This run uses the IHP SG13G2 PDK with a modified .lib file. The gates' delay, capacitance and power values were changed, so the results differ from those of the original IHP SG13G2. The other PDK files (.lef, .gds, wire RC) are unchanged.

## src/rtl/swap_issuer.sv

```systemverilog
// swap_issuer: command front end for the swapping register file.
// Requests enter a small FIFO through a valid/ready handshake. Illegal or
// no-op requests are dropped with an err pulse. Each legal request is issued
// to the register file as a one-cycle swap pulse. Its addresses are held
// steady for the whole swap sequence.
//
// Handshake: a request transfers on a rising edge where req_valid && req_ready.
// req_ready depends only on FIFO fullness, never on a same-cycle pop. While
// req_ready is low, the requester must hold req_valid and the request data.
module swap_issuer #(
   parameter int DEPTH       = 4,
   parameter int SWAP_CYCLES = 3
) (
   input  logic                   clk,
   input  logic                   rst,
   input  logic                   req_valid,
   output logic                   req_ready,
   input  logic [4:0]             req_a,
   input  logic [4:0]             req_b,
   output logic                   swap,
   output logic [4:0]             addr_a,
   output logic [4:0]             addr_b,
   output logic                   busy,
   output logic                   done,
   output logic                   err,
   output logic [$clog2(DEPTH):0] level
);

   localparam int AW = $clog2(DEPTH);
   localparam int CW = $clog2(SWAP_CYCLES + 1);

   typedef enum logic [1:0] {
      IDLE  = 2'd0,
      ISSUE = 2'd1,
      WAIT  = 2'd2
   } state_t;

   state_t        state;
   state_t        state_nxt;
   logic [9:0]    mem [DEPTH];
   logic [AW-1:0] wr_ptr;
   logic [AW-1:0] rd_ptr;
   logic [CW-1:0] cnt;
   logic          push;
   logic          pop;
   logic          empty;
   logic          full;
   logic          head_bad;
   logic [4:0]    head_a;
   logic [4:0]    head_b;

   assign full      = (level == (AW+1)'(DEPTH));
   assign empty     = (level == '0);
   assign req_ready = !full;
   assign push      = req_valid && !full;
   // The head is popped in any IDLE cycle; a same-cycle push is not visible yet.
   assign pop       = (state == IDLE) && !empty;
   assign head_a    = mem[rd_ptr][9:5];
   assign head_b    = mem[rd_ptr][4:0];
   // Register 0 is the register file's swap temporary, so it is never a legal operand.
   assign head_bad  = (head_a == head_b) || (head_a == 5'd0) || (head_b == 5'd0);

   // FIFO storage; contents need no reset because the pointers and level define validity.
   always_ff @(posedge clk) begin
      if (push) begin
         mem[wr_ptr] <= {req_a, req_b};
      end
   end

   // FIFO pointers and occupancy; pointers wrap naturally at power-of-two depth.
   always_ff @(posedge clk) begin
      if (rst) begin
         wr_ptr <= '0;
         rd_ptr <= '0;
         level  <= '0;
      end else begin
         if (push) wr_ptr <= wr_ptr + AW'(1);
         if (pop)  rd_ptr <= rd_ptr + AW'(1);
         case ({push, pop})
            2'b10:   level <= level + (AW+1)'(1);
            2'b01:   level <= level - (AW+1)'(1);
            default: level <= level;
         endcase
      end
   end

   // FSM state register.
   always_ff @(posedge clk) begin
      if (rst) state <= IDLE;
      else     state <= state_nxt;
   end

   // Datapath registers: latched addresses, swap countdown and the discard pulse.
   always_ff @(posedge clk) begin
      if (rst) begin
         addr_a <= '0;
         addr_b <= '0;
         cnt    <= '0;
         err    <= 1'b0;
      end else begin
         err <= pop && head_bad;
         if (pop && !head_bad) begin
            addr_a <= head_a;
            addr_b <= head_b;
         end
         if (state == ISSUE) begin
            cnt <= CW'(SWAP_CYCLES - 1);
         end else if ((state == WAIT) && (cnt != '0)) begin
            cnt <= cnt - CW'(1);
         end
      end
   end

   // Next-state logic: illegal heads keep the FSM in IDLE so they drain one per cycle.
   always_comb begin
      state_nxt = state;
      case (state)
         IDLE:    if (pop && !head_bad) state_nxt = ISSUE;
         ISSUE:   state_nxt = WAIT;
         WAIT:    if (cnt == '0) state_nxt = IDLE;
         default: state_nxt = IDLE;
      endcase
   end

   // Moore outputs decoded from the registered state.
   always_comb begin
      swap = (state == ISSUE);
      busy = (state != IDLE);
      done = (state == WAIT) && (cnt == '0);
   end

endmodule

```

## config.mk

```make
export PLATFORM = ihp-sg13g2
export DESIGN_NAME = swap_issuer
export DESIGN_NICKNAME = d
export VERILOG_FILES = /design/src/rtl/swap_issuer.sv
export SDC_FILE = /design/constraint.sdc
export NUM_CORES = 1
export LEC_CHECK = 0
export BUFFER_PORTS_ARGS = -buffer_cell sg13g2_buf_2
export CORE_AREA = 18 18 113 116
export CTS_BUF_LIST = sg13g2_buf_4 sg13g2_buf_8 sg13g2_buf_16
export CTS_CLUSTER_DIAMETER = 60
export DETAILED_ROUTE_END_ITERATION = 10
export DIE_AREA = 0 0 131 134
export LIB_FILES = /design/modified/sg13g2_stdcell_typ_1p20V_25C.lib
export PLACE_DENSITY = 0.94
export SLEW_MARGIN = 5
export SYNTH_ARGS = -nofsm -noshare
export SYNTH_HDL_FRONTEND = slang
export SYNTH_SLANG_ARGS = --single-unit
```

## constraint.sdc

```tcl
create_clock -name clk -period 1.97 [get_ports clk]
set_input_delay 0.0985 -clock clk [delete_from_list [all_inputs] [get_ports clk]]
set_output_delay 0.0985 -clock clk [all_outputs]
set_load 0.03 [all_outputs]
```

## ihp-sg13g2_excerpts/config.mk

```make
# From ihp-sg13g2/config.mk (excerpt)
# A value set with ?= is a default, which the design's own settings replace.
export DONT_USE_CELLS += \
sg13g2_lgcp_1 \
sg13g2_sighold \
sg13g2_slgcp_1 \
sg13g2_dfrbp_2
export IO_PLACER_V ?= Metal2
export IO_PLACER_H ?= Metal3
export CORE_MARGIN ?= 17.5
export PLACE_DENSITY ?= 0.65
export MIN_ROUTING_LAYER    ?= Metal2
export MAX_ROUTING_LAYER    ?= Metal5
```

## ihp-sg13g2_excerpts/tech.lef

```lef
# From ihp-sg13g2/lef/sg13g2_tech.lef (excerpt)
LAYER Metal2
  TYPE ROUTING ;
  DIRECTION VERTICAL ;
  PITCH 0.48 ;
  WIDTH 0.20 ;
END Metal2
LAYER Metal3
  TYPE ROUTING ;
  DIRECTION HORIZONTAL ;
  PITCH 0.42 ;
  WIDTH 0.20 ;
END Metal3
LAYER Metal4
  TYPE ROUTING ;
  DIRECTION VERTICAL ;
  PITCH 0.48 ;
  WIDTH 0.20 ;
END Metal4
LAYER Metal5
  TYPE ROUTING ;
  DIRECTION HORIZONTAL ;
  PITCH 0.42 ;
  WIDTH 0.20 ;
END Metal5
# From ihp-sg13g2/lef/sg13g2_stdcell.lef (excerpt)
SITE CoreSite
  CLASS CORE ;
  SIZE 0.48 BY 3.78 ;
END CoreSite
```

## ihp-sg13g2_excerpts/setRC.tcl

```tcl
# From ihp-sg13g2/setRC.tcl (excerpt)
# kohm/um and pF/um, for estimates until the routed wires are extracted.
set_layer_rc -layer Metal2 -resistance 2.53519E-03 -capacitance 1.69121E-04
set_layer_rc -layer Metal3 -resistance 1.54329E-03 -capacitance 1.82832E-04
set_layer_rc -layer Metal4 -resistance 6.31424E-04 -capacitance 1.66454E-04
set_layer_rc -layer Metal5 -resistance 6.84051E-04 -capacitance 8.57431E-05
set_wire_rc -signal -resistance 2.07259E-03 -capacitance 1.73072E-04
set_wire_rc -clock -resistance 2.48603E-03 -capacitance 1.44812E-04
```

## ihp-sg13g2_excerpts/modified/cells.lib

```liberty
/* modified .lib (not the original values) */
/* Excerpt of the modified library that the flow read. It holds, for a selection of cell families,
   the type with the most instances after synthesis (run 1). It also covers part of the worst setup
   path after synthesis (run 1). Delay tables are given for some arcs of that path, cut to the rows
   and columns near its slews and loads. Where several tables fit an arc's edges, the slowest sets
   its delay; tables that set no delay on this path are left out. Further tables are examples, with
   their first few index points only. Other cells, attributes and tables are omitted. */
/* /design/modified/sg13g2_stdcell_typ_1p20V_25C.lib (modified) */
library (sg13g2_stdcell_typ_1p20V_25C) {
  delay_model : table_lookup;
  capacitive_load_unit (1,pf);
  leakage_power_unit : "1pW";
  time_unit : "1ns";
  voltage_unit : "1V";
  nom_voltage : 1.2;
  power_lut_template (POWER_7x7ds1) {
    variable_1 : input_transition_time;
    variable_2 : total_output_net_capacitance;
  }
  lu_table_template (TIMING_DELAY_7x7ds1) {
    variable_1 : input_net_transition;
    variable_2 : total_output_net_capacitance;
  }
  power_lut_template (passive_POWER_7x1ds1) {
    variable_1 : input_transition_time;
  }
  cell (sg13g2_a21o_1) {
    area : 12.7008;
    pin (X) {
      direction : "output";
      function : "((A1*A2)+B1)";
      timing () {
        related_pin : "A2";
        timing_sense : positive_unate;
        timing_type : combinational;
        when : "!B1";
        cell_fall (TIMING_DELAY_7x7ds1) {
          index_1 ("0.0186, 0.0966");
          index_2 ("0.001, 0.0234");
          values ( \
            "0.0935143, 0.153481", \
            "0.122578, 0.183156" \
          );
        }
      }
    }
    pin (A1) {
      direction : "input";
      capacitance : 0.00274476;
      rise_capacitance : 0.00273708;
      fall_capacitance : 0.00275244;
    }
    pin (A2) {
      direction : "input";
      capacitance : 0.00283541;
      rise_capacitance : 0.0028799;
      fall_capacitance : 0.00279091;
    }
    pin (B1) {
      direction : "input";
      capacitance : 0.00265795;
      rise_capacitance : 0.00272292;
      fall_capacitance : 0.00259298;
    }
  }
  cell (sg13g2_a21oi_1) {
    area : 9.072;
    cell_leakage_power : 65.2519;
    pin (Y) {
      direction : "output";
      function : "!((A1*A2)+B1)";
    }
    pin (A1) {
      direction : "input";
      capacitance : 0.00304406;
      rise_capacitance : 0.00301578;
      fall_capacitance : 0.00307234;
    }
    pin (A2) {
      direction : "input";
      capacitance : 0.00307998;
      rise_capacitance : 0.00312678;
      fall_capacitance : 0.00303319;
    }
    pin (B1) {
      direction : "input";
      capacitance : 0.00290707;
      rise_capacitance : 0.00297829;
      fall_capacitance : 0.00283587;
    }
  }
  cell (sg13g2_a21oi_2) {
    area : 14.5152;
    pin (Y) {
      direction : "output";
      function : "!((A1*A2)+B1)";
      timing () {
        related_pin : "A2";
        timing_sense : negative_unate;
        timing_type : combinational;
        cell_rise (TIMING_DELAY_7x7ds1) {
          index_1 ("0.0186, 0.0966, 0.174");
          index_2 ("0.001, 0.0468");
          values ( \
            "0.0474257, 0.172722", \
            "0.0730502, 0.203536", \
            "0.0879176, 0.229423" \
          );
        }
      }
    }
    pin (A1) {
      direction : "input";
      capacitance : 0.00587117;
      rise_capacitance : 0.00581569;
      fall_capacitance : 0.00592664;
    }
    pin (A2) {
      direction : "input";
      capacitance : 0.00614108;
      rise_capacitance : 0.00623307;
      fall_capacitance : 0.00604909;
    }
    pin (B1) {
      direction : "input";
      capacitance : 0.00569651;
      rise_capacitance : 0.00583947;
      fall_capacitance : 0.00555355;
    }
  }
  cell (sg13g2_and2_1) {
    area : 9.072;
    cell_leakage_power : 64.6767;
    pin (X) {
      direction : "output";
      function : "(A*B)";
      timing () {
        related_pin : "A";
        timing_sense : positive_unate;
        timing_type : combinational;
        cell_rise (TIMING_DELAY_7x7ds1) {
          index_1 ("0.0186, 0.0966");
          index_2 ("0.001, 0.0234");
          values ( \
            "0.0629826, 0.128328", \
            "0.0935628, 0.159833" \
          );
        }
      }
    }
    pin (A) {
      direction : "input";
      capacitance : 0.00236458;
      rise_capacitance : 0.00236626;
      fall_capacitance : 0.00236289;
    }
    pin (B) {
      direction : "input";
      capacitance : 0.00235859;
      rise_capacitance : 0.00240823;
      fall_capacitance : 0.00230895;
    }
  }
  cell (sg13g2_buf_1) {
    area : 7.2576;
    cell_leakage_power : 43.0236;
    pin (X) {
      direction : "output";
      function : "A";
      timing () {
        related_pin : "A";
        timing_sense : positive_unate;
        timing_type : combinational;
        cell_rise (TIMING_DELAY_7x7ds1) {
          index_1 ("0.0186, 0.0966");
          index_2 ("0.001, 0.0234");
          values ( \
            "0.0382697, 0.0887925", \
            "0.0638902, 0.114906" \
          );
        }
      }
    }
    pin (A) {
      direction : "input";
      capacitance : 0.0026708;
      rise_capacitance : 0.00270542;
      fall_capacitance : 0.00263618;
    }
  }
  cell (sg13g2_dfrbpq_1) {
    area : 48.9888;
    cell_leakage_power : 209.312;
    pin (Q) {
      direction : "output";
      function : "IQ";
      timing () {
        related_pin : "CLK";
        timing_sense : non_unate;
        timing_type : rising_edge;
        cell_fall (TIMING_DELAY_7x7ds1) {
          index_1 ("0.0186, 0.0966");
          index_2 ("0.001, 0.0234, 0.039");
          values ( \
            "0.0987424, 0.133836, 0.155988", \
            "0.122812, 0.157986, 0.180226" \
          );
        }
      }
    }
    pin (CLK) {
      direction : "input";
      capacitance : 0.00288047;
      rise_capacitance : 0.00308812;
      fall_capacitance : 0.0026382;
      internal_power () {
        rise_power (passive_POWER_7x1ds1) {
          index_1 ("0.0186, 0.0966");
          values ( \
            "0.0079537, 0.00767556" \
          );
        }
      }
    }
    pin (D) {
      direction : "input";
      capacitance : 0.0014764;
      rise_capacitance : 0.00146591;
      fall_capacitance : 0.00148691;
    }
    pin (RESET_B) {
      direction : "input";
      capacitance : 0.00529013;
      rise_capacitance : 0.00530045;
      fall_capacitance : 0.00528152;
    }
    ff (IQ,IQN) {
      clear : "RESET_B'";
      clocked_on : "CLK";
      next_state : "D";
    }
  }
  cell (sg13g2_inv_1) {
    area : 5.4432;
    cell_leakage_power : 25.8313;
    pin (Y) {
      direction : "output";
      function : "!(A)";
      timing () {
        related_pin : "A";
        timing_sense : negative_unate;
        timing_type : combinational;
        cell_rise (TIMING_DELAY_7x7ds1) {
          index_1 ("0.0186, 0.0966, 0.174");
          index_2 ("0.001, 0.0234");
          values ( \
            "0.0152179, 0.0628237", \
            "0.0294767, 0.0942605", \
            "0.0365999, 0.119162" \
          );
        }
      }
    }
    pin (A) {
      direction : "input";
      capacitance : 0.00283878;
      rise_capacitance : 0.00289001;
      fall_capacitance : 0.00278755;
    }
  }
  cell (sg13g2_mux2_1) {
    area : 18.144;
    cell_leakage_power : 179.827;
    pin (X) {
      direction : "output";
      function : "(!S*A0)+(S*A1)";
      timing () {
        related_pin : "A0";
        timing_sense : positive_unate;
        timing_type : combinational;
        cell_rise (TIMING_DELAY_7x7ds1) {
          index_1 ("0.0186, 0.0966, 0.174");
          index_2 ("0.001, 0.0234");
          values ( \
            "0.0458799, 0.0868911", \
            "0.0665036, 0.107708", \
            "0.0805379, 0.122261" \
          );
        }
      }
      internal_power () {
        related_pin : "S";
        rise_power (POWER_7x7ds1) {
          index_1 ("0.0186, 0.0966");
          index_2 ("0.001, 0.0234");
          values ( \
            "0.00653527, 0.00680931", \
            "0.00646951, 0.00672965" \
          );
        }
      }
    }
    pin (A0) {
      direction : "input";
      capacitance : 0.00305861;
      rise_capacitance : 0.00310531;
      fall_capacitance : 0.00301189;
    }
    pin (A1) {
      direction : "input";
      capacitance : 0.00317307;
      rise_capacitance : 0.00321959;
      fall_capacitance : 0.00312655;
    }
    pin (S) {
      direction : "input";
      capacitance : 0.00555534;
      rise_capacitance : 0.00560625;
      fall_capacitance : 0.00550443;
    }
  }
  cell (sg13g2_nand3_1) {
    area : 9.072;
    cell_leakage_power : 51.439;
    pin (Y) {
      direction : "output";
      function : "!(A*B*C)";
      timing () {
        related_pin : "A";
        timing_sense : negative_unate;
        timing_type : combinational;
        cell_rise (TIMING_DELAY_7x7ds1) {
          index_1 ("0.0186, 0.0966, 0.174");
          index_2 ("0.001, 0.0234");
          values ( \
            "0.0189578, 0.0661465", \
            "0.0364777, 0.0979523", \
            "0.0451715, 0.123227" \
          );
        }
      }
    }
    pin (A) {
      direction : "input";
      capacitance : 0.00293737;
      rise_capacitance : 0.00297405;
      fall_capacitance : 0.00290068;
    }
    pin (B) {
      direction : "input";
      capacitance : 0.00306968;
      rise_capacitance : 0.00317721;
      fall_capacitance : 0.00296215;
    }
    pin (C) {
      direction : "input";
      capacitance : 0.00303875;
      rise_capacitance : 0.00316226;
      fall_capacitance : 0.00291525;
    }
  }
  cell (sg13g2_nor2b_1) {
    area : 9.072;
    cell_leakage_power : 56.0109;
    pin (Y) {
      direction : "output";
      function : "!(A+!B_N)";
      timing () {
        related_pin : "A";
        timing_sense : negative_unate;
        timing_type : combinational;
        cell_rise (TIMING_DELAY_7x7ds1) {
          index_1 ("0.0186, 0.0966");
          index_2 ("0.001, 0.0234, 0.039");
          values ( \
            "0.0222529, 0.105895, 0.162701", \
            "0.0367001, 0.128117, 0.184995" \
          );
        }
      }
      internal_power () {
        related_pin : "B_N";
        rise_power (POWER_7x7ds1) {
          index_1 ("0.0186, 0.0966");
          index_2 ("0.001, 0.0234");
          values ( \
            "0.00266316, 0.00276525", \
            "0.00260235, 0.00273303" \
          );
        }
      }
    }
    pin (A) {
      direction : "input";
      capacitance : 0.00391746;
      rise_capacitance : 0.00401649;
      fall_capacitance : 0.00381844;
    }
    pin (B_N) {
      direction : "input";
      capacitance : 0.00303635;
      rise_capacitance : 0.00307681;
      fall_capacitance : 0.00299589;
    }
  }
  cell (sg13g2_o21ai_1) {
    area : 9.072;
    cell_leakage_power : 51.9224;
    pin (Y) {
      direction : "output";
      function : "!((A1+A2)*B1)";
      timing () {
        related_pin : "A1";
        timing_sense : negative_unate;
        timing_type : combinational;
        cell_rise (TIMING_DELAY_7x7ds1) {
          index_1 ("0.0186, 0.0966");
          index_2 ("0.001, 0.0234");
          values ( \
            "0.0634994, 0.212446", \
            "0.0905809, 0.24323" \
          );
        }
      }
    }
    pin (A1) {
      direction : "input";
      capacitance : 0.003911;
      rise_capacitance : 0.00401845;
      fall_capacitance : 0.00380355;
    }
    pin (A2) {
      direction : "input";
      capacitance : 0.0038751;
      rise_capacitance : 0.00409195;
      fall_capacitance : 0.00365825;
    }
    pin (B1) {
      direction : "input";
      capacitance : 0.00372317;
      rise_capacitance : 0.00382756;
      fall_capacitance : 0.00361878;
    }
  }
  cell (sg13g2_or2_2) {
    area : 10.8864;
    cell_leakage_power : 65.5664;
    pin (X) {
      direction : "output";
      function : "(A+B)";
      timing () {
        related_pin : "A";
        timing_sense : positive_unate;
        timing_type : combinational;
        cell_fall (TIMING_DELAY_7x7ds1) {
          index_1 ("0.0186, 0.0966, 0.174");
          index_2 ("0.001, 0.0468, 0.078");
          values ( \
            "0.130215, 0.214939, 0.255537", \
            "0.163323, 0.248612, 0.289575", \
            "0.188904, 0.275358, 0.316478" \
          );
        }
      }
    }
    pin (A) {
      direction : "input";
      capacitance : 0.00348765;
      rise_capacitance : 0.00347101;
      fall_capacitance : 0.0035043;
    }
    pin (B) {
      direction : "input";
      capacitance : 0.00324275;
      rise_capacitance : 0.00331716;
      fall_capacitance : 0.00316833;
    }
  }
  cell (sg13g2_or3_1) {
    area : 12.7008;
    pin (X) {
      direction : "output";
      function : "(A+B+C)";
      timing () {
        related_pin : "C";
        timing_sense : positive_unate;
        timing_type : combinational;
        cell_fall (TIMING_DELAY_7x7ds1) {
          index_1 ("0.0186, 0.0966");
          index_2 ("0.001, 0.0234");
          values ( \
            "0.121651, 0.202349", \
            "0.152609, 0.23401" \
          );
        }
      }
    }
    pin (A) {
      direction : "input";
      capacitance : 0.00368381;
      rise_capacitance : 0.00369883;
      fall_capacitance : 0.0036688;
    }
    pin (B) {
      direction : "input";
      capacitance : 0.00358923;
      rise_capacitance : 0.00364142;
      fall_capacitance : 0.00353705;
    }
    pin (C) {
      direction : "input";
      capacitance : 0.00341237;
      rise_capacitance : 0.00354913;
      fall_capacitance : 0.00327563;
    }
  }
  cell (sg13g2_tiehi) {
    area : 7.2576;
    cell_leakage_power : 44.1302;
    pin (L_HI) {
      direction : "output";
      function : "1";
    }
  }
  cell (sg13g2_xnor2_1) {
    area : 14.5152;
    cell_leakage_power : 132.442;
    pin (Y) {
      direction : "output";
      function : "!(A^B)";
      timing () {
        related_pin : "A";
        timing_sense : non_unate;
        timing_type : combinational;
        cell_rise (TIMING_DELAY_7x7ds1) {
          index_1 ("0.0186, 0.0966");
          index_2 ("0.001, 0.0234, 0.039");
          values ( \
            "0.0407971, 0.139811, 0.20726", \
            "0.0614534, 0.163937, 0.231659" \
          );
        }
      }
    }
    pin (A) {
      direction : "input";
      capacitance : 0.00522826;
      rise_capacitance : 0.00525913;
      fall_capacitance : 0.0051974;
    }
    pin (B) {
      direction : "input";
      capacitance : 0.00473213;
      rise_capacitance : 0.00475194;
      fall_capacitance : 0.00471232;
    }
  }
}
```

Results with the modified .lib:
* After elaboration in Yosys (flattened, before gate mapping)
Memories as Yosys holds them, arrays and structs flattened. A register that Yosys moved wholly into a read port is not among the register bits.
Index checks and enable logic that the tools add are counted.
** Operators by class
- Add/subtract/negate cells :: 5
- Equal/unequal tests :: 8
- Mux-type cells :: 10
- Reduce and logical (&&, ||, !) cells :: 22
** Operators by type and width (count)
- $mux W2 :: 6
- $logic_not A5 Y1 :: 2
- $reduce_bool A2 Y1 :: 4
- $logic_and A1 B1 Y1 :: 6
- $pmux W2 S3 :: 1
- $pmux W3 S2 :: 1
- $eq A5 B5 Y1 :: 1
- $add A2 B1 Y2 const B :: 2
- $eq A2 B1 Y1 const B :: 2
- $eq A2 B2 Y1 const B :: 2
- $logic_not A2 Y1 :: 2
- $ne A2 B1 Y1 const B :: 2
- $add A3 B1 Y3 const B :: 1
- $eq A3 B3 Y1 const B :: 1
- $logic_not A1 Y1 :: 3
- $logic_not A3 Y1 :: 1
- $sub A3 B1 Y3 const B :: 1
- $logic_or A1 B1 Y1 :: 2
- $mux W1 :: 2
- $reduce_and A2 Y1 :: 1
- $reduce_or A2 Y1 :: 1
- $sub A2 B1 Y2 const B :: 1
** Storage, ports and cells
- Flip-flop bits (word level) :: 22
- RAM bits :: 40
- Input bits :: 13
- Logic and storage cells :: 55
- Memories kept :: 1
** Memories
- mem :: depth 4, bits a word 10, rd ports 1, clocked after Yosys merged registers in 1, wr ports 1, line 40 : logic [9:0] mem [DEPTH];

* Depth between registers and ports, before layout
Gate-level depths: netlist (run 1).
- Depth in word-level cells :: 7
- Depth in mapped cells :: 7

* Worst setup path after synthesis (run 1)
OpenSTA, ideal clock, no wires.
- Kind :: flip-flop to flip-flop
- From :: reg state[1]
- To :: reg level[1]
- Arrival :: 0.854 ns
- Slack :: 1.037 ns
- Stages on the path, launching flop included :: 6
- Path buffers :: 0
- Cells stage by stage :: dfrbpq_1 -> or2_2 -> or2_2 -> or3_1 -> a21o_1 -> a21oi_2
** Between the ends
- Longest elaborated chain between the ends :: 4
** Ends and longest elaborated chain
- start, declared :: line 38 : state_t state;
- start signal, assigned :: line 90 : else state <= state_nxt;
- $logic_not A2 Y1 (*) :: line 57 : assign pop = (state == IDLE) && !empty;
- $logic_and A1 B1 Y1 (*) :: line 57
- $eq A2 B1 Y1 / $eq A2 B2 Y1 (equally long branches) :: line 79 : case ({push, pop})
- $pmux W3 S2 / $reduce_bool A2 Y1 (equally long branches)
- end signal, assigned :: line 80 : 2'b10: level <= level + (AW+1)'(1);
- end signal, assigned :: line 81 : 2'b01: level <= level - (AW+1)'(1);
- end signal, assigned :: line 82 : default: level <= level;
- end, declared :: line 26 : output logic [$clog2(DEPTH):0] level
Every way passes the cells marked *; elsewhere a longest branch is shown, timed or not.
A chain may end at the register's enable or synchronous reset.

* Cells and area after synthesis (run 1), for the excerpt's cell types
** Instances and area
- dfrbpq_1 :: count 64, area 3135.3 um^2
- mux2_1 :: count 50, area 907.2 um^2
- nor2b_1 :: count 27, area 244.9 um^2
- xnor2_1 :: count 9, area 130.6 um^2
- nand3_1 :: count 5, area 45.4 um^2
- buf_1 :: count 5, area 36.3 um^2
- a21oi_1 :: count 3, area 27.2 um^2
- o21ai_1 :: count 3, area 27.2 um^2
- a21oi_2 :: count 2, area 29.0 um^2
- or2_2 :: count 2, area 21.8 um^2
- inv_1 :: count 2, area 10.9 um^2
- a21o_1 :: count 1, area 12.7 um^2
- or3_1 :: count 1, area 12.7 um^2
- and2_1 :: count 1, area 9.1 um^2
- tiehi :: count 1, area 7.3 um^2
- types not in the excerpt (14) :: count 48, area 756.5 um^2
- total :: count 224, area 5414.1 um^2

* Slew, load and delay along the worst setup path after synthesis (run 1)
OpenSTA, ideal clock, no wires.
** Start of the path
- Kind :: flip-flop to flip-flop
- Launch clock arrival :: 0.0000 ns
** Arcs
- dfrbpq_1 :: timing arc CLK -> Q, transitions rise -> fall, input transition 0.0000 ns, fanout 3, load 0.0103 pF, arc delay 0.1076 ns
- or2_2 :: timing arc A -> X, transitions fall -> fall, input transition 0.0264 ns, fanout 5, load 0.0430 pF, arc delay 0.2112 ns
- or2_2 :: timing arc A -> X, transitions fall -> fall, input transition 0.0998 ns, fanout 6, load 0.0231 pF, arc delay 0.2056 ns
- or3_1 :: timing arc C -> X, transitions fall -> fall, input transition 0.0683 ns, fanout 2, load 0.0057 pF, arc delay 0.1584 ns
- a21o_1 :: timing arc A2 -> X, transitions fall -> fall, input transition 0.0461 ns, fanout 1, load 0.0060 pF, arc delay 0.1173 ns
- a21oi_2 :: timing arc A2 -> Y, transitions fall -> rise, input transition 0.0348 ns, fanout 1, load 0.0015 pF, arc delay 0.0540 ns
** End of the path
- Arrival :: 0.8542 ns
- Data required time :: 1.8911 ns
- Slack :: 1.0369 ns

Results with the modified .lib:
==> metrics.log, run 1 <==
[metrics] final worst path period share: 0.678
[metrics] wire length of the first global-routing pass: ~14 mm
[metrics] vias per std cell: 5.57
[metrics] post-synthesis instance area: 5410 sq um
[metrics] slew at the pin closest to its max-slew limit: 0.299 ns
[metrics] vias in the first global route: 2,149
[metrics] Cell Pwr Density: 584 nW/um^2
[metrics] GRT Resource Usage Total: 0.0748
[metrics] routed wire length on Metal4: 276 um
[metrics] logic depth of the worst register-to-register path: 7
[metrics] Gate Count Post-Synth: 224
[metrics] endpoint of the worst hold-timing path: mem[2][5]$_DFFE_PP_
[metrics] maxcap violations: 0
[metrics] first drt pass iteration count: 4
[metrics] worst path required time: 2.27 ns
[metrics] Placement Cell Area: between 6000 and 7000 sq um
[metrics] Netlist cell types: 29
[metrics] setup TNS after final layout: 0 ns
[metrics] clock tree from TritonCTS: done
[metrics] post-route DRC violation count: 0
[metrics] number of max-fanout violations in the final report: 1
[metrics] status: finished with violations
[metrics] cell row count: 25
[metrics] Warnings, synthesis: 1
[metrics] die area: roughly 18,000 sq um
[metrics] count of antenna-violating nets left after detailed routing: 0
[metrics] y dimension of the die: roughly 130 um
[metrics] standby leakage power: about 110 nW
[metrics] Worst Clk Skew: 0.00368 ns
[metrics] top-level I/O count: 31
[metrics] final net count: 362
[metrics] final instance area: ~7000 sq um
[metrics] Tapcell Cnt: 0
[metrics] arrival time reported for the critical path endpoint: 1.64 ns
[metrics] total clock buffers created by CTS: 17
[metrics] share of the core filled with cells in the final layout: 0.787
[metrics] Overflow after GRT: 0
[metrics] layout cell share with drive strength beyond 1: 0.153
[metrics] clock latency of the later-clocked register in the worst-skew pair: roughly 0.37 ns
[metrics] antenna violations before repair: 0
[metrics] min cycle time layout: 1.34 ns
[metrics] Metal2 routed wirelength after detailed routing: 4.65 mm
[metrics] number of H-tree branching levels: 4
[metrics] simple logic cell fraction of the synthesized area: 0.107
[metrics] Clock Sink Count: 64
[metrics] Slew Viols, Final: 0
[metrics] count of final hold-check violations: 0
[metrics] pin count of the biggest net entering global routing: 17
[metrics] type of the tightest min-delay check: primary input to flop
[metrics] Root Driver: sg13g2_buf_4
[metrics] routed length per placed instance: roughly 25 um
[metrics] dominant combinational cell family by area after synthesis: multiplexers
[metrics] via count: a little under 2k
[metrics] Startpoint Class: flop
[metrics] number of antenna diodes: 0
[metrics] share of the synthesized area in compound gates (AO/OA/AOI/OAI): 0.0245
[metrics] layout-stage area growth over the synthesis result: 29.9%
[metrics] Post-DP HPWL: 6.16 mm
[metrics] sequential cell area fraction in the yosys report: 0.579
[metrics] endpoint of the worst register-to-register path: addr_b[3]$_SDFFE_PP0P_
[metrics] starting DRC count in detailed routing: 118
[metrics] Mapped Avg Cell Area: 24.2 sq um
[metrics] initial cell density of the core: 0.606
[metrics] number of I/O port buffers: 30
[metrics] horizontal die dimension: 131 um
[metrics] Finish-stage setup viols: 0
[metrics] max_slew headroom: 0.881
[metrics] max frequency: between 700 and 800 MHz
[metrics] maximum clock insertion buffer count: 2
[metrics] Metal3 WL: ~3.7 mm
[metrics] critical path endpoint category: flop
[metrics] register-to-register setup slack: 0.63 ns
[metrics] multiplexer area fraction after synthesis: 0.238
[metrics] Core Region: around 8900 sq um
[metrics] Hold Path Depth: 3
[metrics] violations in the final reports: fanout limit
[metrics] xor-xnor portion of the synthesized cell area: 0.0241
[metrics] commonest non-fill, non-tap cells in the layout: 64 x sg13g2_dfrbpq_1, 64 x sg13g2_tiehi, 50 x sg13g2_mux2_1
[metrics] Worst-path clk slew: 0.03 ns
[metrics] Post-Route WL: 8.59 mm
[metrics] Max FO, Critical Path: 8
[metrics] category of the most critical setup path: flop to flop
[metrics] post-cts gate resize count: 0
[metrics] flops & latches, synth: 64
[metrics] Worst Min Path Start: req_a[0]
[metrics] RSZ-0062 raised after global routing: no
[metrics] highest ir drop seen on vdd: 0.00397 V
[metrics] RePlAce Congestion: 0.486
logic make-up after synthesis:
group / count (synthesis)
xor gates and xnor gates: 9
DFF: 64
AOI/OAI and AO/OA: 12
and+or+nand+nor: 66
buffers and inverters: 12
muxes: 60
other: 1
through the flow:
stage          instances  setup slack (ns)  power, W  hold WS [ns]
3_3_place_gp         318             0.718   0.00267         0.189
2_1_floorplan        287              1.04   0.00248         0.176
3_5_place_dp         318             0.646   0.00271         0.190
5_1_grt              347             0.537   0.00431         0.127
6_report             347             0.634   0.00411         0.148
4_1_cts              347             0.634   0.00413         0.137
flip-flops by register name, indices dropped and copies added, names as in the netlist, named ones only:
signal / flops
level: 3
rd_ptr: 2
mem: 40
state: 2
err: 1
addr_b: 5
wr_ptr: 2
cnt: 2
addr_a: 5
metal layers:
layer / global-route usage / up-vias / share of wire
Metal5: 0 / - / 0
Metal1: - / 1033 / -
Metal4: 0.00193 / 0 / 0.032
Metal2: 0.194 / 866 / 0.54
Metal3: 0.115 / 34 / 0.43
critical path: stages, from the launching register on:
cell and delay [ns]:
sg13g2_dfrbpq_1 0.16, sg13g2_buf_2 0.19, sg13g2_mux4_1 0.20, sg13g2_xnor2_1 0.07, sg13g2_nand3_1 0.08, sg13g2_o21ai_1 0.28
sg13g2_buf_1 0.19, sg13g2_mux2_1 0.11
cell usage after synthesis, drive strengths merged:
| cell type | instances | share of area |
|---|---|---|
| a21o | 1 | 0.0023 |
| buf | 10 | 0.024 |
| nor2 | 15 | 0.021 |
| a221oi | 1 | 0.0027 |
| or3 | 1 | 0.0023 |
| a22oi | 2 | 0.0040 |
| or2 | 4 | 0.0074 |
| o21ai | 3 | 0.0050 |
| and2 | 1 | 0.0017 |
| xnor2 | 9 | 0.024 |
| nand3b | 1 | 0.0023 |
| nor2b | 27 | 0.045 |
| nor4 | 1 | 0.0020 |
| nor3 | 4 | 0.0067 |
| nand3 | 5 | 0.0084 |
| a21oi | 5 | 0.010 |
| mux2 | 50 | 0.17 |
| nand2 | 5 | 0.0067 |
| tiehi | 1 | 0.0013 |
| inv | 2 | 0.0020 |
| nand2b | 2 | 0.0034 |
| dfrbpq | 64 | 0.58 |
| mux4 | 10 | 0.070 |
how the worst max path moves through the flow:
stage / from / endpoint / slack (ns) / depth (start not counted)
final: flop / addr_b[3]$_SDFFE_PP0P_ / 0.63 / 7
after global routing: flop / addr_b[3]$_SDFFE_PP0P_ / 0.54 / 7
after CTS: flop / addr_b[4]$_SDFFE_PP0P_ / 0.63 / 7
after detailed placement: flop / addr_b[4]$_SDFFE_PP0P_ / 0.65 / 7
after global placement: flop / addr_b[3]$_SDFFE_PP0P_ / 0.72 / 7
after floorplan: state[1]$_SDFFE_PP0P_ / level[1]$_SDFFE_PP0P_ / 1.04 / 5
cell type report:
class,count,area [sq um]
Multi-Input combinational cell,147,2130
Fill cell,326,1910
Sequential cell,64,3140
Tie cell,64,464
Inverter,2,10.9
Timing Repair Buffer,53,550
Clock buffer,17,740
timing repair:
item / 4_1_cts / 5_1_grt
setup buffers: 0 / 0
hold endpoints to repair: 55 / 0
hold buffers: 12 / 0
endpoints found under the setup margin: 0 / 0
where the power goes:
group	total (W)	internal [W]	switching [W]
combinational	0.000950	0.000422	0.000527
clock	0.00139	0.000896	0.000490
sequential	0.00177	0.00162	0.000158
total	0.00411	0.00293	0.00118
Note: power is estimated with default switching activity, not from simulation.
==> run 2: changes to the inputs <==
- CORE_AREA: 18 18 113 116 -> 18 18 122 125
- DIE_AREA: 0 0 131 134 -> 0 0 140 143
- PLACE_DENSITY: 0.94 -> 0.84
- clock period: 1.97 -> 1.2 ns (I/O delays scaled with it)
Results with the modified .lib:
==> metrics.log, run 2 (same netlist as run 1, synthesis figures left out) <==
[metrics] Startpoint Class: flop
[metrics] top-level I/O count: 31
[metrics] Root Driver: sg13g2_buf_4
[metrics] endpoint of the worst register-to-register path: addr_b[1]$_SDFFE_PP0P_
[metrics] Overflow after GRT: 0
[metrics] register share of total power: 0.432
[metrics] number of H-tree branching levels: 4
[metrics] Slew Viols, Final: 0
[metrics] number of placed instances with taps included: 323
[metrics] vias per std cell: 5.48
[metrics] Clock Sink Count: 64
[metrics] Pint: 0.00483 W
[metrics] Max FO, Critical Path: 8
[metrics] portion of total power attributed to combinational logic: 0.232
[metrics] number of antenna diodes: 0
[metrics] commonest non-fill, non-tap cells in the layout: 64 x sg13g2_dfrbpq_1, 64 x sg13g2_tiehi, 50 x sg13g2_mux2_1
[metrics] max_slew headroom: 0.884
[metrics] Cell Pwr Density: 954 nW/um^2
[metrics] count of antenna-violating nets left after detailed routing: 0
[metrics] starting DRC count in detailed routing: ~140
[metrics] first drt pass iteration count: 4
[metrics] layout-stage area growth over the synthesis result: 30.8%
[metrics] post-cts gate resize count: 0
[metrics] Core Region: 11,000 sq um
[metrics] type of the tightest min-delay check: primary input to flop
[metrics] cell row count: 28
[metrics] pin count of the biggest net entering global routing: 17
[metrics] Worst Clk Skew: 0.00549 ns
[metrics] post-route DRC violation count: 0
[metrics] layout cell share with drive strength beyond 1: 0.165
[metrics] Hold Path Depth: 3
[metrics] number of I/O port buffers: 30
[metrics] register name with the most flops: mem
[metrics] Post-DP HPWL: 6.32 mm
[metrics] routed wire length on Metal4: 284 um
[metrics] count of final hold-check violations: 0
[metrics] Finish-stage setup viols: 0
[metrics] Metal2 routed wirelength after detailed routing: 4.60 mm
[metrics] number of hold buffers added after cts: 12
[metrics] Placement Cell Area: a little over 6000 sq um
[metrics] status: finished with violations
[metrics] horizontal die dimension: 140 um
[metrics] Top Registers: mem x40, addr_a x5, addr_b x5
[metrics] clock latency of the later-clocked register in the worst-skew pair: 0.37 ns
[metrics] Metal3 WL: 3.57 mm
[metrics] post-route total power: 0.00676 W
[metrics] Fin Hold WS: 0.0797 ns
[metrics] logic depth of the worst register-to-register path: 7
[metrics] min cycle time layout: around 1.1 ns
[metrics] worst path required time: around 1.5 ns
[metrics] via count: 1,929
[metrics] fraction of power consumed by the clock network: 0.336
[metrics] category of the most critical setup path: flop to flop
[metrics] final worst path period share: 0.908
[metrics] RSZ-0062 raised after global routing: no
[metrics] GRT Resource Usage Total: 0.0635
[metrics] highest ir drop seen on vdd: 0.0113 V
[metrics] Post-Route WL: 8.47 mm
[metrics] standby leakage power: 203 nW
[metrics] filler cell count in the final layout: 490
[metrics] RePlAce Congestion: ~0.46
[metrics] net switching power of the design: 0.00193 W
[metrics] max reg flops: 40
[metrics] number of max-fanout violations in the final report: 1
[metrics] vias in the first global route: 2,070
[metrics] Worst-path clk slew: 0.03 ns
[metrics] die area: 20,000 sq um
[metrics] final instance area: 7080 sq um
[metrics] violations in the final reports: fanout limit
[metrics] Sw Ratio: 0.286
[metrics] total clock buffers created by CTS: 17
[metrics] Tapcell Cnt: 0
[metrics] arrival time reported for the critical path endpoint: ~1.4 ns
[metrics] wire length of the first global-routing pass: ~13 mm
[metrics] slew at the pin closest to its max-slew limit: 0.290 ns
[metrics] critical path endpoint category: flop
[metrics] maximum clock insertion buffer count: 2
[metrics] register-to-register setup slack: roughly 0.11 ns
[metrics] maxcap violations: 0
[metrics] antenna violations before repair: 0
[metrics] endpoint of the worst hold-timing path: state[1]$_SDFFE_PP0P_
[metrics] initial cell density of the core: 0.493
[metrics] post-CTS setup repair buffer count: 0
[metrics] max frequency: between 900 and 1000 MHz
[metrics] final net count: around 370
[metrics] clock tree from TritonCTS: done
[metrics] final std cells w/o fill: roughly 350
[metrics] routed length per placed instance: between 20 and 25 um
[metrics] Worst Min Path Start: rst
[metrics] setup TNS after final layout: 0 ns
[metrics] y dimension of the die: 143 um
-- run 2: cell type report --
cell class                      instances  area [sq um]  area share
Multi-Input combinational cell        147          2130       0.301
Clock buffer                           17           740       0.105
Tie cell                               64           464      0.0656
Timing Repair Buffer                   58           601      0.0848
Inverter                                2          10.9     0.00154
Sequential cell                        64          3140       0.443
-- run 2: stage by stage --
| stage | worst slack (ns) | utilization |
|---|---|---|
| floorplan | 0.267 | - |
| global placement | 0.180 | 0.560 |
| detailed placement | 0.133 | 0.560 |
| CTS | 0.114 | 0.645 |
| global route | 0.0155 | 0.645 |
| finish | 0.111 | 0.645 |
-- run 2: worst max path at each step --
stage / slack (ns) / endpoint / from / depth (start not counted)
2_1_floorplan: 0.27 / level[1]$_SDFFE_PP0P_ / state[1]$_SDFFE_PP0P_ / 5
3_3_place_gp: 0.18 / addr_a[3]$_SDFFE_PP0P_ / flop / 7
3_5_place_dp: 0.13 / addr_b[1]$_SDFFE_PP0P_ / flop / 7
4_1_cts: 0.11 / addr_a[3]$_SDFFE_PP0P_ / flop / 7
5_1_grt: 0.02 / addr_b[1]$_SDFFE_PP0P_ / flop / 7
6_report: 0.11 / addr_b[1]$_SDFFE_PP0P_ / flop / 7
-- run 2: power by group through the flow --
stage          Sequential [W]  Combinational, W  Clock [W]
2_1_floorplan         0.00300           0.00107          0
3_3_place_gp          0.00292           0.00151          0
3_5_place_dp          0.00293           0.00154          0
4_1_cts               0.00292           0.00158    0.00231
5_1_grt               0.00298           0.00172    0.00240
6_report              0.00292           0.00157    0.00227
-- run 2: worst max-delay path, cell delays in order, from the launching register on --
cell and delay (ns):
sg13g2_dfrbpq_1 0.12, sg13g2_buf_2 0.12, sg13g2_mux4_1 0.18, sg13g2_xnor2_1 0.07
sg13g2_nand3_1 0.09, sg13g2_o21ai_1 0.13, sg13g2_buf_1 0.17, sg13g2_mux2_1 0.12
-- run 2: layer usage --
metal | part of all wire | track usage
Metal5 | 0.0020 | 0
Metal4 | 0.034 | 0
Metal3 | 0.42 | 0.0949
Metal2 | 0.54 | 0.170
==> run 3: changes to the inputs <==
- CORE_AREA: 18 18 122 125 -> 20 20 124 127
- DIE_AREA: 0 0 140 143 -> 0 0 144 147
Results with the modified .lib:
==> metrics.log, run 3 (same netlist as run 1, synthesis figures left out) <==
[metrics] status: finished with violations
[metrics] violations in the final reports: fanout limit
[metrics] final worst path period share: 0.876
[metrics] Cell Pwr Density: roughly 950 nW/um^2
[metrics] wire length of the first global-routing pass: 13.2 mm
[metrics] GRT Resource Usage Total: 0.0570
[metrics] Core Region: about 11,000 sq um
[metrics] Tapcell Cnt: 0
[metrics] total clock buffers created by CTS: 17
[metrics] count of antenna-violating nets left after detailed routing: 0
[metrics] max_slew headroom: 0.884
[metrics] layout cell share with drive strength beyond 1: 0.166
[metrics] post-route total power: 0.00674 W
[metrics] RePlAce Congestion: 0.507
[metrics] post-route DRC violation count: 0
[metrics] layout-stage area growth over the synthesis result: 30.8%
[metrics] final instance area: 7080 sq um
[metrics] setup TNS after final layout: 0 ns
[metrics] Root Driver: sg13g2_buf_4
[metrics] commonest non-fill, non-tap cells in the layout: 64 x sg13g2_dfrbpq_1, 64 x sg13g2_tiehi, 50 x sg13g2_mux2_1
[metrics] Startpoint Class: flop
[metrics] count of buffering cells on the critical path with inverters included: 2
[metrics] critical path's slowest cell: sg13g2_buf_1
[metrics] number of antenna diodes: 0
[metrics] arrival time reported for the critical path endpoint: 1.35 ns
[metrics] count of final hold-check violations: 0
[metrics] Clock Sink Count: 64
[metrics] post-layout worst setup margin: 0.148 ns
[metrics] via count: 1,874
[metrics] logic depth of the worst path, buffers included: 7
[metrics] max frequency: 951 MHz
[metrics] CP cell instances: buf_8 > mux4_1 > xnor2_1 > nand3_1 > o21ai_1 > buf_1 > mux2_1
[metrics] max reg flops: 40
[metrics] starting DRC count in detailed routing: 79
[metrics] vias in the first global route: 2,079
[metrics] Fin Hold WS: 0.111 ns
[metrics] logic depth of the worst register-to-register path: 7
[metrics] Placement Cell Area: approximately 6000 sq um
[metrics] multi-input combinational cell area: 2130 sq um
[metrics] number of I/O port buffers: 30
[metrics] top-level I/O count: 31
[metrics] highest ir drop seen on vdd: 0.00672 V
[metrics] clock tree from TritonCTS: done
[metrics] register name with the most flops: mem
[metrics] Finish-stage setup viols: 0
[metrics] Post-Route WL: 8.18 mm
[metrics] initial cell density of the core: 0.512
[metrics] routed length per placed instance: 23.4 um
[metrics] horizontal die dimension: 144 um
[metrics] Hold Path Depth: 3
[metrics] Max FO, Critical Path: 8
[metrics] slew at the pin closest to its max-slew limit: 0.291 ns
[metrics] final net count: 364
[metrics] Seq. cell area: 3140 sq um
[metrics] Top Registers: mem x40, addr_a x5, addr_b x5
[metrics] post-CTS setup repair buffer count: 0
[metrics] vias per std cell: ~5.4
[metrics] filler cell count in the final layout: roughly 470
[metrics] standby leakage power: approximately 180 nW
[metrics] first drt pass iteration count: 4
[metrics] cell row count: 27
[metrics] die area: 21,200 sq um
[metrics] number of max-fanout violations in the final report: 1
[metrics] post-cts gate resize count: 0
[metrics] Worst Clk Skew: 0.00440 ns
[metrics] pin count of the biggest net entering global routing: 17
[metrics] maximum clock insertion buffer count: 2
[metrics] critical path endpoint category: flop
[metrics] Overflow after GRT: 0
[metrics] Worst-path clk slew: 0.02 ns
[metrics] worst path required time: 1.50 ns
[metrics] y dimension of the die: 147 um
[metrics] type of the tightest min-delay check: primary input to flop
[metrics] maxcap violations: 0
[metrics] category of the most critical setup path: flop to flop
[metrics] number of H-tree branching levels: 4
[metrics] worst setup timing slack at the placement stage: 0.140 ns
[metrics] number of hold buffers added after cts: 13
[metrics] worst stage delay on the critical path: 0.17 ns
[metrics] Post-DP HPWL: 6.09 mm
[metrics] cell type group with the largest total delay on the critical path: multiplexers
[metrics] RSZ-0062 raised after global routing: no
[metrics] clock latency of the later-clocked register in the worst-skew pair: ~0.37 ns
[metrics] min cycle time layout: roughly 1.1 ns
[metrics] Slew Viols, Final: 0
[metrics] antenna violations before repair: 0
[run 3: final timing paths]
check                                          from                      to  slack (ns)
worst max register to register                 flop  addr_a[4]$_SDFFE_PP0P_        0.15
worst max-delay path                           flop  addr_a[4]$_SDFFE_PP0P_        0.15
worst min register to register  mem[2][9]$_DFFE_PP_     mem[2][9]$_DFFE_PP_        0.19
worst min-delay path                       req_a[4]     mem[2][9]$_DFFE_PP_        0.11
[run 3: through the flow]
stage | utilization | std cells
2_1_floorplan | - | 287
3_3_place_gp | 0.579 | 319
3_5_place_dp | 0.579 | 319
4_1_cts | 0.669 | 349
5_1_grt | 0.669 | 349
6_report | 0.669 | 349
[run 3: metal layers]
layer   up-vias  wire (um)  track usage
Metal2      817       4500        0.151
Metal4        0         75            0
Metal5        -          0            0
Metal3       16       3600       0.0862
Metal1     1041          -            -
[run 3: final cells by class]
class / instances / share of cell area
repair buffers: 55 / 0.0850
clock buffers: 17 / 0.105
inverters: 2 / 0.00154
tie cells: 64 / 0.0656
multi-input cells: 147 / 0.301
flip-flops and latches: 64 / 0.443
[run 3: power breakdown]
group          internal (W)  switching, W
sequential          0.00265      0.000249
combinational      0.000722      0.000854
clock               0.00147      0.000795
[run 3: worst register-to-register path, stage by stage, from the launching register on]
cell,delay [ns]
sg13g2_dfrbpq_1,0.16
sg13g2_buf_8,0.10
sg13g2_mux4_1,0.16
sg13g2_xnor2_1,0.06
sg13g2_nand3_1,0.09
sg13g2_o21ai_1,0.12
sg13g2_buf_1,0.17
sg13g2_mux2_1,0.12
